**src/rtl/mem_access.sv**
```systemverilog
// MEM pipeline stage: passes non-memory ops straight through, and runs loads/stores
// through a stalling IDLE -> WAIT -> DONE handshake with the data memory.
module mem_access #(
   parameter int unsigned TIMEOUT = 255
) (
   input  logic        clk,
   input  logic        rst,
   input  logic        valid_i,
   input  logic [31:0] alu_result_i,
   input  logic [31:0] store_data_i,
   input  logic [4:0]  write_reg_addr_i,
   input  logic [7:0]  control_i,
   output logic        stall_o,
   output logic [31:0] result_o,
   output logic [4:0]  write_reg_addr_o,
   output logic [7:0]  control_o,
   output logic        err_o,
   output logic        dmem_req_o,
   output logic        dmem_we_o,
   output logic [31:0] dmem_addr_o,
   output logic [31:0] dmem_wdata_o,
   input  logic        dmem_ack_i,
   input  logic [31:0] dmem_rdata_i
);

   localparam int CW = (TIMEOUT < 2) ? 1 : $clog2(TIMEOUT + 1);

   typedef enum logic [1:0] {IDLE, WAIT, DONE} state_t;

   state_t        state_q, state_d;
   logic [CW-1:0] cnt_q, cnt_d;
   logic [31:0]   addr_q, addr_d;
   logic [31:0]   wdata_q, wdata_d;
   logic [31:0]   rdata_q, rdata_d;
   logic [4:0]    wra_q, wra_d;
   logic [7:0]    ctrl_q, ctrl_d;
   logic          err_q, err_d;

   logic mem_op, bad_op;

   assign mem_op = valid_i & (control_i[4] | control_i[5]);
   // Misaligned or simultaneous read+write never reaches the memory.
   assign bad_op = (|alu_result_i[1:0]) | (control_i[4] & control_i[5]);

   always_comb begin
      state_d          = state_q;
      cnt_d            = cnt_q;
      addr_d           = addr_q;
      wdata_d          = wdata_q;
      rdata_d          = rdata_q;
      wra_d            = wra_q;
      ctrl_d           = ctrl_q;
      err_d            = err_q;
      stall_o          = 1'b0;
      result_o         = alu_result_i;
      write_reg_addr_o = write_reg_addr_i;
      control_o        = valid_i ? control_i : 8'h00;
      err_o            = 1'b0;
      dmem_req_o       = 1'b0;
      dmem_we_o        = 1'b0;
      dmem_addr_o      = 32'h0;
      dmem_wdata_o     = 32'h0;

      case (state_q)
         IDLE: begin
            if (mem_op) begin
               stall_o   = 1'b1;
               control_o = 8'h00;
               addr_d    = alu_result_i;
               wdata_d   = store_data_i;
               wra_d     = write_reg_addr_i;
               ctrl_d    = control_i;
               cnt_d     = '0;
               err_d     = bad_op;
               state_d   = bad_op ? DONE : WAIT;
            end
         end
         WAIT: begin
            stall_o      = 1'b1;
            control_o    = 8'h00;
            dmem_req_o   = 1'b1;
            dmem_we_o    = ctrl_q[5];
            dmem_addr_o  = {addr_q[31:2], 2'b00};
            dmem_wdata_o = wdata_q;
            if (dmem_ack_i) begin
               rdata_d = dmem_rdata_i;
               state_d = DONE;
            end else begin
               cnt_d = cnt_q + 1'b1;
               if (cnt_d == CW'(TIMEOUT)) begin
                  err_d   = 1'b1;
                  state_d = DONE;
               end
            end
         end
         DONE: begin
            write_reg_addr_o = wra_q;
            result_o         = ctrl_q[2] ? addr_q : rdata_q;
            if (err_q) begin
               control_o = 8'h00;
               err_o     = 1'b1;
            end else begin
               control_o = ctrl_q;
            end
            err_d   = 1'b0;
            state_d = IDLE;
         end
         default: state_d = IDLE;
      endcase
   end

   always_ff @(posedge clk) begin
      if (rst) begin
         state_q <= IDLE;
         cnt_q   <= '0;
         addr_q  <= 32'h0;
         wdata_q <= 32'h0;
         rdata_q <= 32'h0;
         wra_q   <= 5'h0;
         ctrl_q  <= 8'h00;
         err_q   <= 1'b0;
      end else begin
         state_q <= state_d;
         cnt_q   <= cnt_d;
         addr_q  <= addr_d;
         wdata_q <= wdata_d;
         rdata_q <= rdata_d;
         wra_q   <= wra_d;
         ctrl_q  <= ctrl_d;
         err_q   <= err_d;
      end
   end

endmodule
```
**config.mk**
```make
export PLATFORM = ihp-sg13g2
export DESIGN_NAME = mem_access
export DESIGN_NICKNAME = d
export VERILOG_FILES = /design/src/rtl/mem_access.sv
export SDC_FILE = /design/constraint.sdc
export NUM_CORES = 1
export LEC_CHECK = 0
export ABC_AREA = 1
export CAP_MARGIN = 20
export CORE_AREA = 25 25 178 181
export CTS_BUF_LIST = sg13g2_buf_16
export CTS_CLUSTER_SIZE = 4
export DETAILED_ROUTE_END_ITERATION = 16
export DIE_AREA = 0 0 203 206
export DONT_BUFFER_PORTS = 1
export PLACE_DENSITY = 0.72
export SLEW_MARGIN = 20
export SYNTH_ARGS = -nofsm -noshare
export SYNTH_HDL_FRONTEND = slang
export SYNTH_SLANG_ARGS = --single-unit
```
**constraint.sdc**
```tcl
create_clock -name clk -period 1.1 [get_ports clk]
set_input_delay 0.22 -clock clk [delete_from_list [all_inputs] [get_ports clk]]
set_output_delay 0.22 -clock clk [all_outputs]
set_load 0.02 [all_outputs]
```
==> run_results.csv, run 1 <==
group,metric,value,unit
outcome,status,"complete, but fails checks",
outcome,failed_checks,"max-fanout violations, negative setup slack",
global_route,gr-total-overflow,0,
power_and_ir_drop,intPower,14.0,mW
final_layout,area_growth_syn_to_layout,69.3,%
sta,final-hold-violation-count,0,
global_route,antenna_found_initial,0,
cts,cts.sinks,120,
power_and_ir_drop,ir_worst_vdd,17.5,mV
power_and_ir_drop,powerDensity,901,nW/um^2
final_layout,final_cell_count_no_fill,1208,
sta,skew,0.00530,ns
power_and_ir_drop,clockPowerShare,49.4,%
synthesis,syn_area,11500,um^2
routing,ant_nets,0,
routing,num_vias,7206,
power_and_ir_drop,leakagePower,473,nW
sta,period_minus_slack,1.41,ns
sta,setup_tns,-42.01,ns
worst_setup_path,cp-end-kind,"output pin",
worst_setup_path,worst_ep_required_time,0.88,ns
cts,insertion_delay,0.28,ns
cts,cts_root_buffer,"buf_16",
global_route,grt_pass1_wl,49900,um
floorplan,start_util,49.8,%
routing,viasPerCell,5.97,
synthesis,yosysSeqAreaShare,51.3,%
routing,route.detailed.drc,0,
synthesis,avgSynthCellArea,14.2,um^2
placed_design,io_buffers,0,
final_layout,drive_above_1_share,31.5,%
final_layout,final_common_cell,"inv_1",
floorplan,design.die.area,41800,um^2
worst_setup_path,crit_arrival,1.19,ns
sta,drv_fanout,1,
routing,wl_per_cell,31.7,um
sta,slew_headroom,84.8,%
final_layout,num-nets-final,1315,
floorplan,die_w,203,um
worst_setup_path,critPathKind,"reg -> out",
floorplan,taps,0,
cts,cts_tree,"built",
synthesis,ys_ff_latch,120,
worst_setup_path,critPathMaxFanout,7,
floorplan,ios,226,
power_and_ir_drop,combPwrFrac,13.7,%
global_route,grt_max_degree,17,
floorplan,core_area,23000,um^2
sta,setup_violations,227,
final_layout,n_antenna_cell,0,
sta,drv_slew,0,
power_and_ir_drop,p_sw,3.49,mW
routing,initialDrtViolationCount,544,
power_and_ir_drop,total_power,17.5,mW
power_and_ir_drop,switching_share,19.9,%
placed_design,dp_hpwl,23800,um
synthesis,synth_cell_types,27,
sta,setup_ws,-0.312,ns
cts,clk_pin_slew,0.02,ns
cts,cts_htree_levels,5,
global_route,grt_use_total,10.7,%
routing,dr.pass1.iters,5,
flow_run,max_cap_violations,0,
floorplan,num_rows,40,
sta,period_share,128,%
sta,rsz0062_at_grt,"yes",
placed_design,dp_cells,1106,
cts,cts_buffers,49,
synthesis,ys_warn_count,1,
cts,clk_path_buf_depth,3,
floorplan,chipHeight,206,um
global_route,grt_pass1_vias,6638,
sta,tightestPinTransition,0.380,ns
min_path,worst_hold_path_type,"in -> reg",
placed_design,gp_congestion,0.569,
final_layout,layout_common_cells,"inv_1, tiehi, o21ai_1",
routing,finalWirelength,38200,um
worst_setup_path,start_kind,"flop",
synthesis,synth_cells,805,
sta,clock.fmax,708,MHz
power_and_ir_drop,pwr-share-seq,36.8,%
## cells in the mapped netlist
master      n  area (um^2)
a21oi_1   155         1410
inv_1     146          795
dfrbpq_1  120         5880
o21ai_1   119         1080
nor2_1     76          552
nand2_1    47          341
buf_1      33          240
a22oi_1    32          347
buf_2      20          181
nand3_1    13          118
nor2_2      7         76.2
buf_4       6         87.1
nor2b_1     6         54.4
nand2_2     5         54.4
nand2b_1    3         27.2
buf_8       2         47.2
inv_4       2         21.8
nor3_1      2         18.1
nor4_1      2         21.8
xnor2_1     2         29.0
and2_1      1         9.07
and3_1      1         12.7
inv_2       1         7.26
nor3_2      1         16.3
nor4_2      1         21.8
tiehi       1         7.26
tielo       1         7.26
## repair_timing
action / in CTS / in global routing
pin swaps: 32 / 51
endpoints found under the hold margin: 10 / 0
endpoints found under the setup margin: 164 / 229
setup buffers: 23 / 25
hold buffers: 1 / 0
resized for setup: 142 / 135
## routing by layer
layer   vias up  GRT usage, %  routed length [um]  share of wire [%]
Metal1     3404             -                   -                  -
Metal2     3390          28.1               20200                 53
Metal3      402          15.5               15000                 39
Metal4       10         0.898                2920                7.6
Metal5        -             0                  88               0.23
## state kept, by name, summed over array words and instances (netlist names)
register,cells
err_q,1
addr_q,32
rdata_q,32
wdata_q,32
ctrl_q,8
cnt_q,8
state_q,2
wra_q,5
## power by group through the flow
stage	Sequential, mW	Combinational (mW)	Clock [mW]
final	6.44	2.40	8.65
after floorplan	6.42	0.871	0
after detailed placement	6.45	1.51	0
after global routing	6.46	2.54	8.92
after CTS	6.42	2.03	8.58
after global placement	6.44	1.47	0
## layout make-up
cell class	count	area (um^2)
clock inverters	8	43.5
inverters	149	846
repair buffers	287	4940
multi-input cells	473	4570
flip-flops and latches	120	5890
fillers	719	3610
clock buffers	49	2220
tie cells	122	885
## kinds of logic (layout without fill, tap and decap cells)
logic type / after synthesis / in the layout / synth area share (%)
compound gates: 306 / 306 / 24.7
buf+inv: 210 / 493 / 12.0
simple gates: 165 / 165 / 11.5
flops: 120 / 120 / 51.3
other cells: 2 / 122 / 0.127
xor+xnor: 2 / 2 / 0.253
## critical path, stage by stage (launching register included)
cell and delay (ns):
dfrbpq_2 0.19, buf_2 0.08, nor2_2 0.07, nand3_1 0.14, nand2_2 0.12, nand3_1 0.12
o21ai_1 0.06, buf_2 0.12
## path summary, 6_finish.rpt
path	from	cells after the start	endpoint	slack [ns]
worst min register to register	addr_q[0]$_SDFFE_PP0P_	2	addr_q[0]$_SDFFE_PP0P_	0.29
worst min-delay path	dmem_rdata_i[24]	2	rdata_q[24]$_SDFFE_PP0P_	0.04
worst max-delay path	state_q[0]$_SDFFE_PP0P_	7	control_o[0]	-0.31
worst max register to register	state_q[0]$_SDFFE_PP0P_	12	wdata_q[12]$_SDFFE_PP0P_	-0.26
## metrics by stage
step / instance area (um^2) / hold WS [ns] / utilization (%) / setup slack (ns)
2_1_floorplan: 12300 / 0.266 / - / -0.0471
3_3_place_gp: 14400 / 0.279 / 62.7 / -0.0267
3_5_place_dp: 14400 / 0.282 / 62.7 / -0.0454
4_1_cts: 18300 / 0.0126 / 79.4 / -0.277
5_1_grt: 19400 / 0.00973 / 84.3 / -0.396
6_report: 19400 / 0.0386 / 84.3 / -0.312
No activity file was read; power rests on OpenSTA's default activity.
==> inputs of run 2 (changes only) <==
CORE_AREA = 25 25 241 244   (was 25 25 178 181)
DIE_AREA = 0 0 266 269   (was 0 0 203 206)
PLACE_DENSITY = 0.43   (was 0.72)
==> run_results.csv, run 2 (synthesized netlist as in run 1, its figures left out) <==
group,metric,value,unit
outcome,status,"complete, but fails checks",
outcome,failed_checks,"max-fanout violations, negative setup slack",
placed_design,place_area,14300,um^2
cts,clk_path_buf_depth,3,
final_layout,final_common_cell,"inv_1",
sta,skew,0.00588,ns
routing,dr.pass1.iters,4,
sta,drv_fanout,1,
global_route,use_metal4,0,%
floorplan,die_w,266,um
sta,slew_headroom,82.1,%
routing,initialDrtViolationCount,273,
routing,viasPerCell,5.22,
min_path,worst_hold_path_type,"in -> reg",
sta,drv_slew,0,
floorplan,ios,226,
global_route,gr-total-overflow,0,
cts,cts.sinks,120,
sta,whs,0.0362,ns
global_route,grt_use_total,6.13,%
global_route,metal2_usage,13.8,%
worst_setup_path,worst_ep_required_time,0.88,ns
worst_setup_path,critPathKind,"reg -> out",
flow_run,max_cap_violations,0,
worst_setup_path,max_stage_delay,0.20,ns
power_and_ir_drop,powerDensity,876,nW/um^2
sta,final-hold-violation-count,0,
routing,wl_per_cell,28.4,um
cts,insertion_delay,0.28,ns
floorplan,design.die.area,71600,um^2
power_and_ir_drop,ir_worst_vdd,15.8,mV
worst_setup_path,worst_path_max_delay_cell,"dfrbpq_2",
floorplan,core_area,46400,um^2
floorplan,chipHeight,269,um
final_layout,finish.utilization,42.4,%
global_route,use_metal3,11.0,%
worst_setup_path,critPathMaxFanout,8,
worst_setup_path,start_kind,"flop",
global_route,top_usage_layer,"Metal2",
global_route,grt_pass1_wl,48700,um
routing,route.detailed.drc,0,
routing,finalWirelength,34200,um
global_route,antenna_found_initial,0,
final_layout,num-nets-final,1311,
cts,clk_pin_slew,0.02,ns
floorplan,num_rows,57,
placed_design,dp_hpwl,26700,um
final_layout,layout_common_cells,"inv_1, a21oi_1, tiehi",
worst_setup_path,crit_path_cell_trace,"buf_1 -> nor2_2 -> inv_4 -> buf_8 -> buf_16 -> buf_16 -> nor2_2 -> buf_8",
floorplan,start_util,24.7,%
floorplan,taps,0,
final_layout,final_area,19700,um^2
final_layout,reg.largest.list,"addr_q: 32 flops, rdata_q: 32 flops, wdata_q: 32 flops",
final_layout,area_growth_syn_to_layout,71.9,%
global_route,grt_max_degree,17,
placed_design,io_buffers,0,
sta,setup_ws,-0.253,ns
sta,period_minus_slack,1.35,ns
cts,cts_htree_levels,5,
final_layout,drive_above_1_share,32.6,%
global_route,grt_pass1_vias,6475,
worst_setup_path,cp-end-kind,"output pin",
sta,setup_violations,225,
cts,cts_tree,"built",
sta,clock.fmax,739,MHz
power_and_ir_drop,leakagePower,1870,nW
sta,period_share,123,%
worst_setup_path,crit_arrival,1.13,ns
final_layout,n_antenna_cell,0,
cts,cts_root_buffer,"buf_16",
cts,cts_buffers,49,
sta,setup_tns,-35.81,ns
placed_design,gp_congestion,0.538,
routing,ant_nets,0,
sta,rsz0062_at_grt,"yes",
sta,tightestPinTransition,0.449,ns
routing,num_vias,6281,
## run 2: cell types whose count changed in the layout (fill, tap and decap cells not counted), moves of 2 or more
| cell | previous run | this run |
|---|---|---|
| nor2_1 | 44 | 10 |
| nor2_2 | 39 | 73 |
| a21oi_1 | 117 | 134 |
| a21oi_2 | 38 | 21 |
| buf_8 | 65 | 80 |
| buf_2 | 97 | 86 |
| buf_4 | 23 | 13 |
| buf_16 | 87 | 91 |
| dfrbpq_1 | 114 | 117 |
| dfrbpq_2 | 6 | 3 |
| buf_1 | 63 | 61 |
## run 2: metrics by stage
step	setup slack (ns)	cells	power, mW
after CTS	-0.264	1190	17.0
final	-0.253	1204	17.3
after global placement	-0.0542	1095	8.04
after detailed placement	-0.0373	1096	8.04
after floorplan	-0.0471	925	7.29
after global routing	-0.353	1204	17.8
## run 2: worst max-delay path, delay by kind of cell, from the launching register on
kind	cells	cell delay, ns
and+or+nand+nor	2	0.18
DFF	1	0.20
buffers and inverters	6	0.48
## run 2: area by class of cell
| cell class | instances | area (um^2) |
|---|---|---|
| clock buffer | 49 | 2220 |
| clock inverter | 8 | 43.5 |
| fill | 2823 | 26700 |
| inverter | 149 | 840 |
| multi-input combinational | 473 | 4600 |
| sequential | 120 | 5880 |
| tie | 122 | 885 |
| timing repair buffer | 283 | 5220 |
## run 2: timing repair
action | in CTS | in global routing
hold buffers | 1 | 0
gates resized for setup | 181 | 126
endpoints found under the hold margin | 10 | 0
setup buffers | 36 | 42
setup endpoints to repair | 138 | 211
pin swaps | 29 | 47
## run 2: routing by layer
| metal | vias up | wire, um |
|---|---|---|
| Metal5 | - | 0 |
| Metal4 | 0 | 588 |
| Metal3 | 70 | 16400 |
| Metal2 | 2813 | 17100 |
| Metal1 | 3398 | - |
## run 2: where the power goes
part | internal, mW | switching, mW
clock network | 6.46 | 2.15
logic | 1.13 | 1.10
registers | 6.33 | 0.0857
total | 13.9 | 3.34
## run 2: worst paths after layout
check	start	endpoint	slack [ns]	depth (start not counted)
max reg2reg	state_q[0]$_SDFFE_PP0P_	wdata_q[23]$_SDFFE_PP0P_	-0.21	13
min	dmem_rdata_i[4]	rdata_q[4]$_SDFFE_PP0P_	0.04	2
max	state_q[1]$_SDFFE_PP0P_	dmem_addr_o[26]	-0.25	8
min reg2reg	addr_q[1]$_SDFFE_PP0P_	addr_q[1]$_SDFFE_PP0P_	0.29	2
==> inputs of run 3 (changes only) <==
REMOVE_ABC_BUFFERS = 1   (was unset)
==> run_results.csv, run 3 (synthesized netlist as in run 1, its figures left out) <==
group,metric,value,unit
cts,clk_path_buf_depth,3,
global_route,grt_pass1_vias,6828,
min_path,holdPathStages,2,
routing,metal3_length,17300,um
placed_design,dp_hpwl,26100,um
floorplan,die_w,266,um
worst_setup_path,critPathKind,"reg -> out",
power_and_ir_drop,powerDensity,824,nW/um^2
final_layout,n_fill_cell,2714,
worst_setup_path,critPathMaxFanout,5,
final_layout,drive_above_1_share,36.1,%
floorplan,taps,0,
sta,period_minus_slack,1.44,ns
cts,cts_htree_levels,5,
global_route,grt_use_total,6.28,%
routing,route.detailed.drc,0,
global_route,grt_pass1_wl,49800,um
outcome,failed_checks,"max-fanout violations, negative setup slack",
sta,drv_slew,0,
sta,setup_violations,223,
worst_setup_path,cp-end-kind,"output pin",
placed_design,place_area,14400,um^2
routing,initialDrtViolationCount,314,
final_layout,final_area,21600,um^2
floorplan,ios,226,
sta,drv_fanout,1,
final_layout,layout_common_cells,"inv_1, tiehi, o21ai_1",
floorplan,start_util,24.7,%
cts,insertion_delay,0.30,ns
routing,maxUsedRoutingLayer,"Metal4",
power_and_ir_drop,leakagePower,1790,nW
routing,finalWirelength,35700,um
floorplan,chipHeight,269,um
final_layout,final_cell_count_no_fill,1264,
global_route,antenna_found_initial,0,
floorplan,core_area,46400,um^2
sta,tightestPinTransition,0.246,ns
cts,cts_tree,"built",
worst_setup_path,crit_arrival,1.22,ns
routing,dr.pass1.iters,4,
flow_run,max_cap_violations,0,
sta,final-hold-violation-count,0,
routing,metal2_length,17800,um
min_path,worst_hold_path_type,"in -> reg",
sta,setup_ws,-0.335,ns
power_and_ir_drop,ir_worst_vdd,49.1,mV
outcome,status,"complete, but fails checks",
cts,clk_pin_slew,0.02,ns
routing,num_vias,6597,
global_route,gr-total-overflow,0,
sta,slew_headroom,90.2,%
floorplan,design.die.area,71600,um^2
final_layout,reg.largest.list,"addr_q: 32 flops, rdata_q: 32 flops, wdata_q: 32 flops",
global_route,grt_max_degree,17,
final_layout,final_common_cell,"inv_1",
floorplan,num_rows,57,
final_layout,area_growth_syn_to_layout,88.7,%
placed_design,dp_cells,1103,
cts,cts_buffers,49,
routing,ant_nets,0,
routing,viasPerCell,5.22,
final_layout,num-nets-final,1371,
placed_design,gp_congestion,0.539,
sta,clock.fmax,697,MHz
final_layout,multi_input_area,4790,um^2
worst_setup_path,rr_worst_depth,13,
sta,skew,0.0212,ns
placed_design,io_buffers,0,
worst_setup_path,worst_ep_required_time,0.88,ns
worst_setup_path,start_kind,"flop",
routing,wl_per_cell,28.3,um
sta,rsz0062_at_grt,"yes",
cts,cts.sinks,120,
final_layout,finish.utilization,46.6,%
sta,period_share,130,%
cts,cts_root_buffer,"buf_16",
final_layout,n_antenna_cell,0,
routing,wl_metal4,590,um
final_layout,register_area,5890,um^2
-- run 3: cell count changes in the layout (fill, tap and decap cells not counted), moves of 3 or more --
| cell | change |
|---|---|
| dlygate4sd3_1 | +46 |
| buf_4 | -4 |
| nor2_1 | -3 |
| a21oi_1 | -30 |
| buf_8 | +13 |
| buf_1 | -12 |
| nor2_2 | +3 |
| a21oi_2 | +30 |
| buf_16 | +18 |
-- run 3: path summary, 6_finish.rpt --
check | slack (ns) | to | startpoint
hold reg to reg | 0.28 | addr_q[1]$_SDFFE_PP0P_ | addr_q[1]$_SDFFE_PP0P_
setup / recovery | -0.34 | control_o[1] | state_q[0]$_SDFFE_PP0P_
setup reg to reg | -0.26 | wdata_q[19]$_SDFFE_PP0P_ | state_q[0]$_SDFFE_PP0P_
hold / removal | 0.04 | rdata_q[18]$_SDFFE_PP0P_ | dmem_rdata_i[18]
-- run 3: area by class of cell --
type                            instances  share of cell area, %
Timing Repair Buffer                  343                   32.1
Clock buffer                           49                   10.3
Tie cell                              122                   4.10
Sequential cell                       120                   27.2
Multi-Input combinational cell        473                   22.1
Clock inverter                          8                  0.201
Inverter                              149                   3.94
-- run 3: power breakdown --
group / internal (mW) / switching (mW)
combinational: 1.52 / 1.22
clock: 6.46 / 2.19
sequential: 6.33 / 0.0866
total: 14.3 / 3.49
-- run 3: per-stage QoR --
stage	hold WS (ns)	setup WS, ns	power (mW)	setup TNS, ns
6_report	0.0408	-0.335	17.8	-43.07
5_1_grt	0.000901	-0.475	18.4	-78.21
4_1_cts	0.0118	-0.300	17.3	-30.14
3_5_place_dp	0.280	-0.0709	8.01	-1.48
3_3_place_gp	0.278	-0.0638	8.00	-1.20
2_1_floorplan	0.267	-1.61	7.23	-117.44
-- run 3: per-layer routing --
layer | GRT usage [%] | vias to the layer above
Metal3 | 11.3 | 98
Metal2 | 13.9 | 2989
Metal1 | - | 3510
Metal5 | 0 | -
Metal4 | 0.132 | 0
-- run 3: repair_timing --
| item | 4_1_cts | 5_1_grt |
|---|---|---|
| pin swaps | 54 | 78 |
| gates cloned | 0 | 0 |
| hold buffers | 3 | 44 |
| setup endpoints to repair | 187 | 230 |
| setup buffers | 62 | 35 |
| endpoints found under the hold margin | 12 | 44 |
| gates resized for setup | 207 | 210 |
-- run 3: critical path, cell delays in order (launching register included) --
cell	delay, ns
dfrbpq_2	0.20
nor2_2	0.09
buf_2	0.11
buf_8	0.08
nand2_2	0.07
buf_8	0.10
o21ai_1	0.12
buf_2	0.15
